<file path="src/rtl/jtframe_objdraw_pkg.sv">
// Shared types and constants for the object line renderer.
//   st_e    : renderer FSM states
//   obj_t   : decoded object table entry
//   OBJ_*   : field offsets/widths inside the 32-bit object table word
package jtframe_objdraw_pkg;

    typedef enum logic [2:0] {
        ST_IDLE,
        ST_CLEAR,
        ST_SCAN,
        ST_CHECK,
        ST_FETCH,
        ST_DRAW,
        ST_DONE
    } st_e;

    localparam int unsigned OBJ_X_LSB     = 0;
    localparam int unsigned OBJ_X_W       = 9;
    localparam int unsigned OBJ_Y_LSB     = 9;
    localparam int unsigned OBJ_Y_W       = 8;
    localparam int unsigned OBJ_CODE_LSB  = 17;
    localparam int unsigned OBJ_CODE_W    = 10;
    localparam int unsigned OBJ_PAL_LSB   = 27;
    localparam int unsigned OBJ_PAL_W     = 4;
    localparam int unsigned OBJ_HFLIP_BIT = 31;

    localparam int unsigned OBJ_SIZE      = 16;
    localparam int unsigned PXL_PER_WORD  = 8;
    localparam int unsigned PXL_BITS      = 4;
    localparam int unsigned PXL_CNT_W     = 3;
    localparam int unsigned ROW_W         = 4;
    localparam int unsigned ROM_AW        = OBJ_CODE_W + ROW_W + 1;
    localparam int unsigned ROM_DW        = PXL_BITS * PXL_PER_WORD;

    typedef struct packed {
        logic                  hflip;
        logic [OBJ_PAL_W-1:0]  pal;
        logic [OBJ_CODE_W-1:0] code;
        logic [OBJ_Y_W-1:0]    y;
        logic [OBJ_X_W-1:0]    x;
    } obj_t;

    // Split a raw object table word into its fields.
    function automatic obj_t obj_decode(input logic [31:0] d);
        obj_t o;
        o.x     = d[OBJ_X_LSB    +: OBJ_X_W];
        o.y     = d[OBJ_Y_LSB    +: OBJ_Y_W];
        o.code  = d[OBJ_CODE_LSB +: OBJ_CODE_W];
        o.pal   = d[OBJ_PAL_LSB  +: OBJ_PAL_W];
        o.hflip = d[OBJ_HFLIP_BIT];
        return o;
    endfunction

endpackage

</file>
<file path="src/rtl/jtframe_objdraw_pxl.sv">
// 8-pixel shifter for one ROM word.
//   i_load/i_data/i_hflip : capture a 32-bit word (pixel 0 in [3:0]) and its flip mode
//   i_shift               : advance to the next pixel
//   o_col_c/o_opaque_c    : current pixel colour and non-transparent flag
// With hflip the word is walked from pixel 7 down to pixel 0.
module jtframe_objdraw_pxl
    import jtframe_objdraw_pkg::*;
(
    input  logic                clk,
    input  logic                rst_n,
    input  logic                i_load,
    input  logic                i_shift,
    input  logic                i_hflip,
    input  logic [ROM_DW-1:0]   i_data,
    output logic [PXL_BITS-1:0] o_col_c,
    output logic                o_opaque_c
);

    logic [ROM_DW-1:0] r_data;
    logic              r_hflip;

    // Pixel word register; shift direction picks the emission order.
    always_ff @(posedge clk or negedge rst_n) begin
        if (!rst_n) begin
            r_data  <= '0;
            r_hflip <= 1'b0;
        end else if (i_load) begin
            r_data  <= i_data;
            r_hflip <= i_hflip;
        end else if (i_shift) begin
            if (r_hflip) r_data <= {r_data[ROM_DW-PXL_BITS-1:0], PXL_BITS'(0)};
            else         r_data <= {PXL_BITS'(0), r_data[ROM_DW-1:PXL_BITS]};
        end
    end

    assign o_col_c    = r_hflip ? r_data[ROM_DW-1 -: PXL_BITS] : r_data[PXL_BITS-1:0];
    assign o_opaque_c = |o_col_c;

endmodule

</file>
<file path="src/rtl/jtframe_lfbuf_objdraw.sv">
// Object line renderer feeding the line/frame buffer.
//   ln_hs/ln_v            : start rendering line ln_v
//   ln_addr/ln_data/ln_we : line buffer write port (clear, then opaque object pixels)
//   ln_done/busy/ovf      : completion pulse, activity flag, restart-while-busy pulse
//   obj_addr/obj_data     : object table, synchronous read with one clock latency
//   rom_addr/rom_cs/rom_ok/rom_data : graphics ROM, request held until rom_ok
module jtframe_lfbuf_objdraw
    import jtframe_objdraw_pkg::*;
#(
    parameter int unsigned   DW    = 16,
    parameter int unsigned   VW    = 8,
    parameter int unsigned   HW    = 9,
    parameter int unsigned   HLEN  = 256,
    parameter int unsigned   OBJW  = 6,
    parameter logic [DW-1:0] BGCOL = '0
)(
    input  logic              clk,
    input  logic              rst_n,
    input  logic              ln_hs,
    input  logic [VW-1:0]     ln_v,
    output logic [HW-1:0]     ln_addr,
    output logic [DW-1:0]     ln_data,
    output logic              ln_we,
    output logic              ln_done,
    output logic [OBJW-1:0]   obj_addr,
    input  logic [31:0]       obj_data,
    output logic [ROM_AW-1:0] rom_addr,
    output logic              rom_cs,
    input  logic              rom_ok,
    input  logic [31:0]       rom_data,
    output logic              busy,
    output logic              ovf
);

    // one extra bit so x + offset never wraps back into the visible line
    localparam int unsigned PW = OBJ_X_W + 1;

    st_e                   r_st, w_st;
    logic [OBJ_Y_W-1:0]    r_line, w_line;
    logic [OBJW-1:0]       r_idx, w_idx;
    logic [HW-1:0]         r_cnt, w_cnt;
    logic [PXL_CNT_W-1:0]  r_pix, w_pix;
    logic                  r_half, w_half;
    logic [OBJ_X_W-1:0]    r_x, w_x;
    logic [OBJ_CODE_W-1:0] r_code, w_code;
    logic [OBJ_PAL_W-1:0]  r_pal, w_pal;
    logic                  r_hflip, w_hflip;
    logic [ROW_W-1:0]      r_row, w_rowl;
    logic [HW-1:0]         r_ln_addr, w_ln_addr;
    logic [DW-1:0]         r_ln_data, w_ln_data;
    logic                  r_ln_we, w_ln_we;
    logic                  r_ln_done, w_ln_done;
    logic [ROM_AW-1:0]     r_rom_addr, w_rom_addr;
    logic                  r_rom_cs, w_rom_cs;
    logic                  r_busy, w_busy;
    logic                  r_ovf, w_ovf;

    obj_t                  w_obj;
    logic [OBJ_Y_W-1:0]    w_row;
    logic [PW-1:0]         w_px;
    logic                  w_load, w_shift, w_opaque;
    logic [PXL_BITS-1:0]   w_col;

    assign w_obj = obj_decode(obj_data);
    assign w_row = r_line - w_obj.y;
    assign w_px  = PW'(r_x) + PW'({r_half, r_pix});

    jtframe_objdraw_pxl u_pxl (
        .clk        (clk),
        .rst_n      (rst_n),
        .i_load     (w_load),
        .i_shift    (w_shift),
        .i_hflip    (r_hflip),
        .i_data     (rom_data),
        .o_col_c    (w_col),
        .o_opaque_c (w_opaque)
    );

    // State and registered outputs.
    always_ff @(posedge clk or negedge rst_n) begin
        if (!rst_n) begin
            r_st       <= ST_IDLE;
            r_line     <= '0;
            r_idx      <= '0;
            r_cnt      <= '0;
            r_pix      <= '0;
            r_half     <= 1'b0;
            r_x        <= '0;
            r_code     <= '0;
            r_pal      <= '0;
            r_hflip    <= 1'b0;
            r_row      <= '0;
            r_ln_addr  <= '0;
            r_ln_data  <= '0;
            r_ln_we    <= 1'b0;
            r_ln_done  <= 1'b0;
            r_rom_addr <= '0;
            r_rom_cs   <= 1'b0;
            r_busy     <= 1'b0;
            r_ovf      <= 1'b0;
        end else begin
            r_st       <= w_st;
            r_line     <= w_line;
            r_idx      <= w_idx;
            r_cnt      <= w_cnt;
            r_pix      <= w_pix;
            r_half     <= w_half;
            r_x        <= w_x;
            r_code     <= w_code;
            r_pal      <= w_pal;
            r_hflip    <= w_hflip;
            r_row      <= w_rowl;
            r_ln_addr  <= w_ln_addr;
            r_ln_data  <= w_ln_data;
            r_ln_we    <= w_ln_we;
            r_ln_done  <= w_ln_done;
            r_rom_addr <= w_rom_addr;
            r_rom_cs   <= w_rom_cs;
            r_busy     <= w_busy;
            r_ovf      <= w_ovf;
        end
    end

    // Next-state and next-output logic.
    always_comb begin
        w_st       = r_st;
        w_line     = r_line;
        w_idx      = r_idx;
        w_cnt      = r_cnt;
        w_pix      = r_pix;
        w_half     = r_half;
        w_x        = r_x;
        w_code     = r_code;
        w_pal      = r_pal;
        w_hflip    = r_hflip;
        w_rowl     = r_row;
        w_ln_addr  = r_ln_addr;
        w_ln_data  = r_ln_data;
        w_ln_we    = 1'b0;
        w_ln_done  = 1'b0;
        w_rom_addr = r_rom_addr;
        w_rom_cs   = r_rom_cs;
        w_busy     = r_busy;
        w_ovf      = 1'b0;
        w_load     = 1'b0;
        w_shift    = 1'b0;

        case (r_st)
            ST_IDLE: ;
            ST_CLEAR: begin
                w_ln_we   = 1'b1;
                w_ln_data = BGCOL;
                w_ln_addr = r_cnt;
                w_cnt     = r_cnt + HW'(1);
                if (r_cnt == HW'(HLEN - 1)) w_st = ST_SCAN;
            end
            // obj_addr is r_idx itself, so the table word arrives in CHECK
            ST_SCAN: w_st = ST_CHECK;
            ST_CHECK: begin
                if (w_row < OBJ_Y_W'(OBJ_SIZE)) begin
                    w_x        = w_obj.x;
                    w_code     = w_obj.code;
                    w_pal      = w_obj.pal;
                    w_hflip    = w_obj.hflip;
                    w_rowl     = w_row[ROW_W-1:0];
                    w_half     = 1'b0;
                    w_rom_cs   = 1'b1;
                    // flipped objects start from the right-hand ROM half
                    w_rom_addr = {w_obj.code, w_row[ROW_W-1:0], w_obj.hflip};
                    w_st       = ST_FETCH;
                end else if (r_idx == '1) begin
                    w_st = ST_DONE;
                end else begin
                    w_idx = r_idx + OBJW'(1);
                    w_st  = ST_SCAN;
                end
            end
            ST_FETCH: begin
                if (rom_ok) begin
                    w_rom_cs = 1'b0;
                    w_load   = 1'b1;
                    w_pix    = '0;
                    w_st     = ST_DRAW;
                end
            end
            ST_DRAW: begin
                w_shift   = 1'b1;
                w_ln_we   = w_opaque && (w_px < PW'(HLEN));
                w_ln_addr = HW'(w_px);
                w_ln_data = DW'({r_pal, w_col});
                w_pix     = r_pix + PXL_CNT_W'(1);
                if (r_pix == PXL_CNT_W'(PXL_PER_WORD - 1)) begin
                    if (!r_half) begin
                        w_half     = 1'b1;
                        w_rom_cs   = 1'b1;
                        w_rom_addr = {r_code, r_row, ~r_hflip};
                        w_st       = ST_FETCH;
                    end else if (r_idx == '1) begin
                        w_st = ST_DONE;
                    end else begin
                        w_idx = r_idx + OBJW'(1);
                        w_st  = ST_SCAN;
                    end
                end
            end
            ST_DONE: begin
                w_ln_done = 1'b1;
                w_busy    = 1'b0;
                w_st      = ST_IDLE;
            end
            default: w_st = ST_IDLE;
        endcase

        // A new line always wins; a line already in DONE still reports completion.
        if (ln_hs) begin
            w_ovf    = (r_st != ST_IDLE) && (r_st != ST_DONE);
            w_st     = ST_CLEAR;
            w_line   = OBJ_Y_W'(ln_v);
            w_cnt    = '0;
            w_idx    = '0;
            w_busy   = 1'b1;
            w_rom_cs = 1'b0;
            w_ln_we  = 1'b0;
            w_load   = 1'b0;
            w_shift  = 1'b0;
        end
    end

    assign ln_addr  = r_ln_addr;
    assign ln_data  = r_ln_data;
    assign ln_we    = r_ln_we;
    assign ln_done  = r_ln_done;
    assign obj_addr = r_idx;
    assign rom_addr = r_rom_addr;
    assign rom_cs   = r_rom_cs;
    assign busy     = r_busy;
    assign ovf      = r_ovf;

endmodule

</file>
<file path="config.mk">
export PLATFORM = asap7
export DESIGN_NAME = jtframe_lfbuf_objdraw
export DESIGN_NICKNAME = d
export VERILOG_FILES = /design/src/rtl/jtframe_objdraw_pkg.sv /design/src/rtl/jtframe_objdraw_pxl.sv /design/src/rtl/jtframe_lfbuf_objdraw.sv
export SDC_FILE = /design/constraint.sdc
export NUM_CORES = 1
export LEC_CHECK = 0
export BUFFER_PORTS_ARGS = -buffer_cell BUFx2_ASAP7_75t_R
export CORE_MARGIN = 1
export CORE_UTILIZATION = 39
export CORNER = WC
export CTS_CLUSTER_DIAMETER = 40
export CTS_CLUSTER_SIZE = 25
export DETAILED_ROUTE_END_ITERATION = 16
export GPL_ROUTABILITY_DRIVEN = 1
export PLACE_DENSITY = 0.73
export SLEW_MARGIN = 20
export SYNTH_ARGS = -nofsm -noshare
export SYNTH_HDL_FRONTEND = slang
export SYNTH_SLANG_ARGS = --single-unit
</file>
<file path="constraint.sdc">
# times in ps, capacitances in fF
create_clock -name clk -period 580 [get_ports clk]
set_input_delay 116 -clock clk [delete_from_list [all_inputs] [get_ports clk]]
set_output_delay 116 -clock clk [all_outputs]
set_load 5 [all_outputs]
</file>
* After elaboration in Yosys (flattened, before gate mapping)
Cells that the tools add are included. Widths: inputs -> output; s select.
Word-level totals: register bits 136, bits of input ports 76, logic and storage cells 119
Operators by class: add/subtract/negate cells 5, magnitude comparators 2, equality and inequality tests 22, muxes and demuxes 48, bitwise operators 1, reductions and logical operators 20
Operators with widths (count):
- $mux 32 | 3
- $mux 15 | 3
- $pmux 16 s2 | 1
- $mux 6 | 5
- $pmux 15 s2 | 1
- $mux 3 | 8
- $ne 3x3->1 const B | 8
- $mux 9 | 2
- $pmux 3 s6 | 1
- $pmux 9 s2 | 1
- $mux 1 | 17
- $eq 3x3->1 const B | 4
- $pmux 6 s2 | 1
- $reduce_and 4->1 | 3
- $reduce_bool 2->1 | 6
- $add 9x4->10 | 1
- $lt 10x9->1 const B | 1
- $ne 2x2->1 const B | 5
- $add 9x1->9 const B | 1
- $eq 9x8->1 const B | 1
- $lt 8x5->1 const B | 1
- $sub 8x8->8 | 1
- $add 6x1->6 const B | 1
- $eq 3x2->1 const B | 2
- other kinds (16) | 20

* Depth between registers and ports, before layout
Gate-level depths: netlist (run 1).
depth in word-level cells 6, gate-level depth with buffers 11, mapped depth without buffers 9

* Modules after synthesis
Synthesis (run 1) repeated with hierarchy kept, for this count alone.
Unflattened totals: cells, all modules 772, area total of the unflattened synthesis 108.461 um^2
By module, submodules not included:
- jtframe_lfbuf_objdraw | times used 1, cells each 537, area an instance 78.047 um^2, seq. area each 36.013 um^2
- jtframe_objdraw_pxl | times used 1, cells each 235, area an instance 30.414 um^2, seq. area each 12.510 um^2

* Least setup slack after synthesis (run 1)
OpenSTA, ideal clock, no wires.
kind in2reg, start input obj_data[9], end register r_idx[4] (netlist: obj_addr[4]), setup time 35.1 ps, arrival 536.9 ps, path slack 8.0 ps, stages on the path 11, cell sequence NAND2x1 > FAx1 > OAI21x1 > AO221x1 > AND3x1 > OR3x1 > OR4x1 > BUFx6f > BUFx12f > NAND3x2 > AND3x2
On the way: word-level cells in the longest chain between the ends 4
RTL lines:
- from (decl) | line jtframe_lfbuf_objdraw.sv:26 | input logic [31:0] obj_data,
- $sub 8x8->8 | line jtframe_lfbuf_objdraw.sv:65 | assign w_row = r_line - w_obj.y;
- $lt 8x5->1 | line jtframe_lfbuf_objdraw.sv:160 | if (w_row < OBJ_Y_W'(OBJ_SIZE)) begin
- $ne 3x3->1 (no line)
- $reduce_and 4->1 (no line)
- to (signal assigned) | line jtframe_lfbuf_objdraw.sv:104 | r_idx <= w_idx;
- to (decl) | line jtframe_lfbuf_objdraw.sv:40 | logic [OBJW-1:0] r_idx, w_idx;
Every way passes these cells. A chain may end at the register's enable or synchronous reset.

* Worst setup path in the final report (run 1)
start register r_line[0], end register r_idx[4] (netlist: obj_addr[4])
On the way: word-level cells in the longest chain between the ends 4
RTL lines:
- from (decl) | line jtframe_lfbuf_objdraw.sv:39 | logic [OBJ_Y_W-1:0] r_line, w_line;
- from (signal assigned) | line jtframe_lfbuf_objdraw.sv:103 | r_line <= w_line;
- $sub 8x8->8 | line jtframe_lfbuf_objdraw.sv:65
- $lt 8x5->1 | line jtframe_lfbuf_objdraw.sv:160
- $ne 3x3->1 (no line)
- $reduce_and 4->1 (no line)
Every way passes these cells.

==> results of run 1 <==
-- worst max-delay path: stages, from the launching register on --
cell and delay [ps]:
DFFASRHQNx1 91, NAND2x1 24, FAx1 51, OAI21x1 33
AO221x1 56, AND3x1 31, OR3x1 45, OR4x2 94
BUFx6f 46, NAND3x2 24, AND3x2 45
-- per-layer routing --
layer / wire length, um / global-route usage
M2: 849 / 0.177
M3: 1150 / 0.161
M4: 218 / 0.0291
M5: 98 / 0.0275
M6: 0 / 0
M7: 0 / 0
-- how the worst max path moves through the flow --
stage               cells after the start  slack (ps)                       to                   from
CTS                                    10         0.3  obj_addr[0]$_DFFE_PN0P_  r_line[1]$_DFFE_PN0P_
finish                                 10           4  obj_addr[4]$_DFFE_PN0P_  r_line[0]$_DFFE_PN0P_
floorplan                              11           8  obj_addr[4]$_DFFE_PN0P_            obj_data[9]
global route                           10         -14  obj_addr[0]$_DFFE_PN0P_  r_line[0]$_DFFE_PN0P_
global placement                       11         -47  obj_addr[0]$_DFFE_PN0P_           obj_data[10]
detailed placement                     11         -49  obj_addr[0]$_DFFE_PN0P_           obj_data[10]
-- per-stage QoR --
step | cells | power, mW | setup slack, ps | util
2_1_floorplan | 892 | 0.404 | 8.04 | -
3_3_place_gp | 1108 | 0.445 | -47.5 | 0.453
3_5_place_dp | 1108 | 0.448 | -49.3 | 0.453
4_1_cts | 1140 | 0.660 | 0.261 | 0.471
5_1_grt | 1146 | 0.681 | -13.7 | 0.475
6_report | 1146 | 0.658 | 3.52 | 0.475
-- cell usage after synthesis (2+ instances only) --
cell / n / area (um^2)
DFFASRHQNx1: 128 / 48.5
INVx1: 100 / 4.37
NAND2x1: 85 / 7.44
AO21x1: 59 / 5.16
BUFx2: 52 / 3.79
OA21x2: 52 / 5.31
NOR2x1: 33 / 2.89
AO22x1: 28 / 3.67
AO32x1: 21 / 2.45
OA211x2: 20 / 2.33
AND2x2: 17 / 1.49
OR3x1: 17 / 1.49
AND3x1: 16 / 1.40
OA22x2: 12 / 1.75
XOR2x2: 11 / 1.76
OAI22x1: 10 / 1.46
AOI21x1: 9 / 1.05
XNOR2x2: 9 / 1.44
AO221x1: 7 / 1.02
OAI21x1: 7 / 0.816
OR2x2: 7 / 0.612
OR4x1: 7 / 0.714
AND3x2: 5 / 0.510
BUFx3: 5 / 0.437
BUFx6f: 5 / 0.729
MAJx2: 4 / 0.525
AOI22x1: 3 / 0.437
BUFx4f: 3 / 0.350
FAx1: 3 / 0.612
OR5x1: 3 / 0.350
AND5x1: 2 / 0.233
AOI211x1: 2 / 0.350
BUFx12f: 2 / 0.525
NAND3x2: 2 / 0.583
NOR3x1: 2 / 0.321
XNOR2x1: 2 / 0.350
-- power breakdown --
part	switching, mW	leakage [nW]	internal (mW)
sequential	0.0285	285	0.201
clock	0.0875	101	0.125
combinational	0.108	1010	0.107
-- timing repair --
item                                    CTS  global route
hold endpoints to repair                  0             0
gates resized for setup                   3            11
setup buffers                             0             1
gates cloned                              0             3
endpoints found under the setup margin    3            44
pin swaps                                 1             4
-- kinds of logic (layout without fill, tap and decap cells) --
| group | Yosys count | count (layout) | synth area share |
|---|---|---|---|
| AO/OA/AOI/OAI | 234 | 235 | 0.245 |
| XOR/XNOR | 22 | 22 | 0.0329 |
| adder cells (fa/ha/maj) | 7 | 7 | 0.0105 |
| buffers and inverters | 168 | 299 | 0.0950 |
| flip-flops | 128 | 128 | 0.448 |
| other | 2 | 136 | 0.000808 |
| AND/OR/NAND/NOR | 197 | 197 | 0.167 |
-- registers in the layout, indices dropped and copies added, names as in the netlist, 3 cells and up --
register	flops
r_st	3
r_x	9
ln_addr	9
r_row	4
r_code	10
ln_data	8
r_pix	3
u_pxl.r_data	32
r_cnt	9
obj_addr	6
r_pal	4
rom_addr	15
r_line	8
-- cells in the final DEF, fill, tap and decap left out, drive strengths merged, types with 4 or more instances in the layout --
cell type and instances:
NOR2 33, OR3 18, MAJ 4, AO221 7
OA211 20, AND3 21, DFFASRHQN 128, OA22 12
OAI21 7, XNOR2 11, AO21 61, OA21 52
OR2 7, AOI21 9, OR4 7, AO22 28
NAND2 85, TIEHI 128, TIELO 8, INV 112
OAI22 10, AND2 17, BUF 187, XOR2 11
AO32 21
-- layout make-up --
| type | instances | share of cell area |
|---|---|---|
| multi-input cells | 461 | 0.380 |
| flip-flops and latches | 128 | 0.373 |
| repair buffers | 166 | 0.0996 |
| tie cells | 136 | 0.0458 |
| inverters | 101 | 0.0344 |
| clock buffers | 21 | 0.0322 |
| well taps | 122 | 0.0274 |
| clock inverters | 11 | 0.00707 |
==> key figures, run 1 <==
Run status
  – Outcome: finished clean

STA
  – Clock skew: ~7.5 ps
  – Fin. max-slew vios: 0
  – Final setup TNS: 0 ps
  – Hold WS: 19.2 ps
  – Slew margin rel.: 0.293
  – Count of final setup violators: 0
  – RSZ-0062 raised after global routing: yes
  – Tcrit/Tclk final: 0.994
  – Slew @ Worst Pin: 226 ps
  – Final Hold Vio Count: 0
  – Minimum clock period: 576 ps
  – Max Fclk: 1.73 GHz

Clock network
  – Post-CTS Hold Buffers: 0
  – CTS buffer count: 17
  – CTS clock-pin slew for the worst setup and hold paths: 23 ps
  – Num Clock Sinks: roughly 130
  – Root Buffer: BUFx4
  – Worst skew pair latency: 125 ps
  – Clock Tree Buf Depth: 2
  – H-tree Lvls: 4
  – CTS tree: built

Floorplanning
  – Initial core utilization: 0.395
  – Die H: 18.7 um
  – FP Rows: between 60 and 70
  – Die Area: between 300 and 400 um^2
  – Die X-Extent: 18.7 um
  – Core ar.: approximately 270 um^2
  – IO Pins: ~130

Yosys
  – Synth Flop Type: DFFASRHQNx1
  – Yosys warnings: 1
  – Post-synthesis cell type count: between 40 and 50
  – Register area share after synthesis: 0.448
  – Post-Syn Area: 108 um^2
  – Avg Cell Area, Syn: between 0.1 and 0.15 um^2
  – Synth async-reset ratio: 1.00
  – Register bit total from synthesis: 128
  – Mapped Cells: ~760

Final layout
  – Layout fillers: 1,463
  – Multi-input logic area: 49.5 um^2
  – Final net count: 1,090
  – Ant diodes: 0
  – Reg area: 48.5 um^2
  – Post-layout instance area: 130 um^2
  – Syn-to-layout area delta: 20.1%
  – Share of layout cells above drive strength 1: 0.338

Setup path
  – Crit. End Element: flip-flop
  – Largest fanout on the critical path: 9
  – Setup slack, reg-to-reg: 4 ps
  – Required time worst endpoint: 671 ps
  – Crit start category: flip-flop
  – RR Endpoint: obj_addr[4]$_DFFE_PN0P_
  – Reg2reg path depth: 10
  – Arr. time, crit path: 668 ps
  – Worst R2R Start: r_line[0]$_DFFE_PN0P_
  – Kind of critical path: flip-flop to flip-flop

Global routing
  – First-pass GRT wire length: 3560 um
  – Total GRT Usage: 0.0802
  – Remaining Overflow, GRT: 0
  – Largest net degree at the start of global routing: between 70 and 80
  – Vias in the first global route: 7,311

Drt
  – Vias: 7,781
  – TritonRoute pass-1 iters: 4
  – # DRC: 0
  – Iteration-0 DRC Markers: 220
  – Drt via density: approximately 6.8
  – Routed Wire Length: 2320 um
  – DR WL/cell: 2.02 um
  – ANT nets after route: 0

Worst hold path
  – Worst hold stages: 2
  – Worst Hold Class: primary input to flip-flop
  – Min-delay src: ln_v[5]
  – Hold path endpoint: r_line[5]$_DFFE_PN0P_

Placement
  – Placed cell area: 124 um^2
  – PortBufs: roughly 120
  – GP Congestion: 0.532
  – HPWL Detailed: between 1500 and 2000 um

Flow run
  – # Max-Cap Violations: 0

Pwr
  – Power density cells: 5060 nW/um^2
  – Leakage power: 1400 nW
  – Max rail drop VDD: 2.64 mV
No activity file was read; power rests on OpenSTA's default activity.
==> run 2, diff against run 1 <==
Settings changed: BUFFER_PORTS_ARGS -buffer_cell BUFx2_ASAP7_75t_R to unset, CORE_MARGIN 1 to 2.5, DONT_BUFFER_PORTS set to 1, PLACE_DENSITY 0.73 to 0.69.
==> key figures, run 2 (synthesis results as in run 1) <==
Placement
  – Dpl ws: -25.9 ps
  – PortBufs: 0
  – Placed cell area: 114 um^2
  – GP Congestion: 0.533
  – HPWL Detailed: 1850 um
  – Placed cell count: 975

Setup path
  – RR Endpoint: obj_addr[0]$_DFFE_PN0P_
  – Crit start category: flip-flop
  – Reg2reg path depth: 10
  – Crit. End Element: flip-flop
  – Kind of critical path: flip-flop to flip-flop
  – Required time worst endpoint: about 670 ps
  – Arr. time, crit path: 679 ps
  – Largest fanout on the critical path: 15
  – Setup slack, reg-to-reg: -6 ps
  – Worst R2R Start: r_line[0]$_DFFE_PN0P_

STA
  – Slew margin rel.: 0.428
  – Setup ws final: -6.44 ps
  – Max Fclk: 1.71 GHz
  – Final Hold Vio Count: 0
  – RSZ-0062 raised after global routing: yes
  – Final setup TNS: -59.2 ps
  – Clock skew: 10.7 ps
  – Tcrit/Tclk final: 1.01
  – Count of final setup violators: 21
  – Minimum clock period: 586 ps
  – Slew @ Worst Pin: 183 ps
  – Fin. max-slew vios: 0
  – Hold WS: 7.61 ps

Pwr
  – Max rail drop VDD: around 2.9 mV
  – Total power: 653 uW
  – Power density cells: 5240 nW/um^2
  – Leakage power: 1290 nW

Global routing
  – Total GRT Usage: 0.0666
  – First-pass GRT wire length: 3910 um
  – Largest net degree at the start of global routing: 129
  – Vias in the first global route: 6,789
  – Remaining Overflow, GRT: 0

Floorplanning
  – Die Area: between 400 and 500 um^2
  – Initial core utilization: 0.403
  – Core ar.: 269 um^2
  – Die X-Extent: 21.7 um
  – Die H: 21.7 um
  – FP Rows: 60
  – IO Pins: 127

Drt
  – # DRC: 0
  – DR WL/cell: 2.46 um
  – Drt via density: 7.13
  – Iteration-0 DRC Markers: 201
  – TritonRoute pass-1 iters: 4
  – ANT nets after route: 0
  – Vias: 7,522
  – Routed Wire Length: ~2600 um

Clock network
  – CTS buffer count: 17
  – CTS clock-pin slew for the worst setup and hold paths: around 23 ps
  – Clock Tree Buf Depth: 2
  – Worst skew pair latency: 127 ps
  – Num Clock Sinks: about 130
  – H-tree Lvls: 4
  – Root Buffer: BUFx4
  – CTS tree: built

Final layout
  – Final Util: 0.464
  – Max reg flops: 32
  – Ant diodes: 0
  – Non-filler cells, final: around 1,100
  – Post-layout instance area: 125 um^2
  – Final net count: 1,001
  – Syn-to-layout area delta: 15.0%
  – Most frequent cells in the layout: 128 x DFFASRHQNx1, 128 x TIEHIx1, 99 x INVx1, 85 x NAND2x1, 62 x BUFx2
  – Layout fillers: 1,329
  – Share of layout cells above drive strength 1: 0.274
  – Top reg by flops: u_pxl.r_data

Flow run
  – # Max-Cap Violations: 0

Run status
  – Failing checks: setup timing
  – Outcome: complete, but fails checks

Worst hold path
  – Worst Hold Class: primary input to flip-flop
  – Min-delay src: ln_hs
  – Hold path endpoint: r_line[5]$_DFFE_PN0P_
  – Worst hold stages: 2
## run 2: changes by cell type in the layout (fill, tap and decap cells not counted), sizes merged
cell and change:
INV -2, AO21 -1, BUF -86
## run 2: where the power goes
part	switching [mW]	total, mW	internal (mW)
clock	0.0896	0.222	0.132
combinational	0.103	0.200	0.0959
sequential	0.0292	0.231	0.201
total	0.222	0.653	0.429
## run 2: routing by layer
layer / track usage / routed length [um] / up-vias
M1: - / - / 2742
M2: 0.143 / 927 / 4252
M3: 0.124 / 1210 / 427
M4: 0.0345 / 304 / 101
M5: 0.0265 / 151 / 0
M6: 0 / 0 / 0
M7: 0 / 0 / -
## run 2: how the worst max path moves through the flow
stage                     cells past startpoint  slack, ps                 endpoint                   from
after global placement                       10        -20  obj_addr[0]$_DFFE_PN0P_           obj_data[10]
after floorplan                              11          8  obj_addr[4]$_DFFE_PN0P_            obj_data[9]
after detailed placement                     10        -26  obj_addr[1]$_DFFE_PN0P_            obj_data[9]
after CTS                                    10         -3    r_code[8]$_DFFE_PN0P_  r_line[1]$_DFFE_PN0P_
final                                        10         -6  obj_addr[0]$_DFFE_PN0P_  r_line[0]$_DFFE_PN0P_
after global routing                         10        -20    r_code[0]$_DFFE_PN0P_  r_line[0]$_DFFE_PN0P_
## run 2: layout make-up
| type | instances | area [um^2] | area share |
|---|---|---|---|
| multi-input cells | 460 | 49.4 | 0.396 |
| well taps | 120 | 3.50 | 0.0281 |
| flip-flops and latches | 128 | 48.5 | 0.390 |
| repair buffers | 78 | 7.38 | 0.0593 |
| clock buffers | 23 | 4.51 | 0.0362 |
| tie cells | 136 | 5.95 | 0.0478 |
| inverters | 101 | 4.46 | 0.0358 |
| clock inverters | 9 | 0.846 | 0.00679 |
## run 2: repair_timing
action | CTS | global route
endpoints found under the hold margin | 163 | 29
pin swaps | 3 | 3
setup buffers | 3 | 7
hold buffers | 32 | 3
setup endpoints to repair | 33 | 36
cloned | 1 | 0
## run 2: critical path, stage by stage, from the launching register on
cell,delay (ps)
DFFASRHQNx1,94
NAND2x1,26
FAx1,50
OAI21x1,34
AO221x1,57
AND3x1,31
OR3x1,45
OR4x2,100
BUFx12f,49
NAND2x1,22
AND3x2,41
==> run 3, diff against run 2 <==
Settings changed: RECOVER_POWER set to 100.
==> key figures, run 3 (synthesis results as in run 1) <==
Run status
  – Outcome: complete, but fails checks
  – Failing checks: slew limit, setup timing

Clock network
  – Root Buffer: BUFx4
  – H-tree Lvls: 4
  – Clock Tree Buf Depth: 2
  – Num Clock Sinks: about 130
  – CTS buffer count: 17
  – Worst skew pair latency: 127 ps
  – CTS tree: built
  – CTS clock-pin slew for the worst setup and hold paths: 23 ps

STA
  – Setup ws final: -6.95 ps
  – Count of final setup violators: 17
  – Minimum clock period: around 590 ps
  – Final setup TNS: -64.3 ps
  – Tcrit/Tclk final: 1.01
  – Fin. max-slew vios: 104
  – Max Fclk: 1.70 GHz
  – RSZ-0062 raised after global routing: yes
  – Clock skew: 10.9 ps
  – Slew @ Worst Pin: 366 ps
  – Final Hold Vio Count: 0
  – Hold WS: 7.19 ps
  – Slew margin rel.: -0.143

Drt
  – Drt via density: 7.13
  – ANT nets after route: 0
  – Routed Wire Length: 2590 um
  – Iteration-0 DRC Markers: roughly 170
  – DR WL/cell: 2.46 um
  – # DRC: 0
  – TritonRoute pass-1 iters: 4
  – Vias: 7,524

Final layout
  – Ant diodes: 0
  – Max reg flops: 32
  – Final net count: 1,001
  – Syn-to-layout area delta: 14.2%
  – Most frequent cells in the layout: 128 x DFFASRHQNx1, 128 x TIEHIx1, 99 x INVx1, 85 x NAND2x1, 67 x BUFx2
  – Top reg by flops: u_pxl.r_data
  – Post-layout instance area: 124 um^2
  – Share of layout cells above drive strength 1: 0.273

Pwr
  – Max rail drop VDD: 2.90 mV
  – Power density cells: 5270 nW/um^2
  – Leakage power: 1270 nW

Global routing
  – Vias in the first global route: 6,789
  – Total GRT Usage: 0.0666
  – First-pass GRT wire length: 3910 um
  – Largest net degree at the start of global routing: 129
  – Remaining Overflow, GRT: 0

Placement
  – HPWL Detailed: 1850 um
  – Placed cell area: 114 um^2
  – PortBufs: 0
  – Dpl ws: -25.9 ps
  – GP Congestion: around 0.53

Floorplanning
  – Die H: 21.7 um
  – Die Area: between 400 and 500 um^2
  – FP Rows: 60
  – Die X-Extent: 21.7 um
  – IO Pins: between 100 and 150
  – Core ar.: 269 um^2
  – Initial core utilization: 0.403

Setup path
  – Largest fanout on the critical path: 15
  – Crit. End Element: flip-flop
  – Kind of critical path: flip-flop to flip-flop
  – Required time worst endpoint: 673 ps
  – Setup slack, reg-to-reg: -7 ps
  – Arr. time, crit path: 680 ps
  – Crit start category: flip-flop

Flow run
  – # Max-Cap Violations: 0

Worst hold path
  – Worst Hold Class: primary input to flip-flop
[run 3: per-layer routing]
metal / routed length, um / GRT usage
M2: 925 / 0.143
M3: 1210 / 0.124
M4: 304 / 0.0345
M5: 151 / 0.0265
M6: 0 / 0
M7: 0 / 0
[run 3: critical path, stage by stage, from the launching register on]
cell,delay [ps]
DFFASRHQNx1,94
NAND2x1,26
FAx1,50
OAI21x1,34
AO221x1,57
AND3x1,31
OR3x1,45
OR4x2,100
BUFx12f,49
NAND2x1,22
AND3x2,41
[run 3: worst paths after layout]
check / startpoint / end / cells after the start
worst min register to register: ln_addr[5]$_DFFE_PN0P_ / ln_addr[5]$_DFFE_PN0P_ / 1
worst min-delay path: ln_hs / r_line[5]$_DFFE_PN0P_ / 2
max in group asynchronous: rst_n / u_pxl.r_data[12]$_DFFE_PN0P_ / 4
worst max-delay path: r_line[0]$_DFFE_PN0P_ / obj_addr[0]$_DFFE_PN0P_ / 10
worst max register to register: r_line[0]$_DFFE_PN0P_ / obj_addr[0]$_DFFE_PN0P_ / 10
min in group asynchronous: rst_n / rom_addr[11]$_DFFE_PN0P_ / 2
[run 3: area by class of cell]
type                            count  area, um^2
Clock buffer                       23        4.51
Clock inverter                      9       0.846
Inverter                          101        4.46
Sequential cell                   128        48.5
Tap cell                          120        3.50
Multi-Input combinational cell    460        49.3
Tie cell                          136        5.95
Fill cell                        1334         145
Timing Repair Buffer               78        6.52
[run 3: where the power goes]
group          internal [mW]  switching [mW]  total [mW]
sequential             0.201          0.0292       0.231
combinational         0.0944           0.103       0.199
clock                  0.132          0.0899       0.222
[run 3: timing repair]
item / in CTS / in global routing
cloned: 1 / 0
pin swaps: 3 / 3
hold endpoints to repair: 163 / 29
hold buffers: 32 / 3
setup endpoints to repair: 33 / 36
setup buffers: 3 / 7
[run 3: through the flow]
stage | utilization | power [mW] | std cells
floorplan | - | 0.404 | 892
global placement | 0.424 | 0.419 | 973
detailed placement | 0.426 | 0.421 | 975
CTS | 0.457 | 0.653 | 1043
global route | 0.460 | 0.676 | 1055
finish | 0.460 | 0.652 | 1055
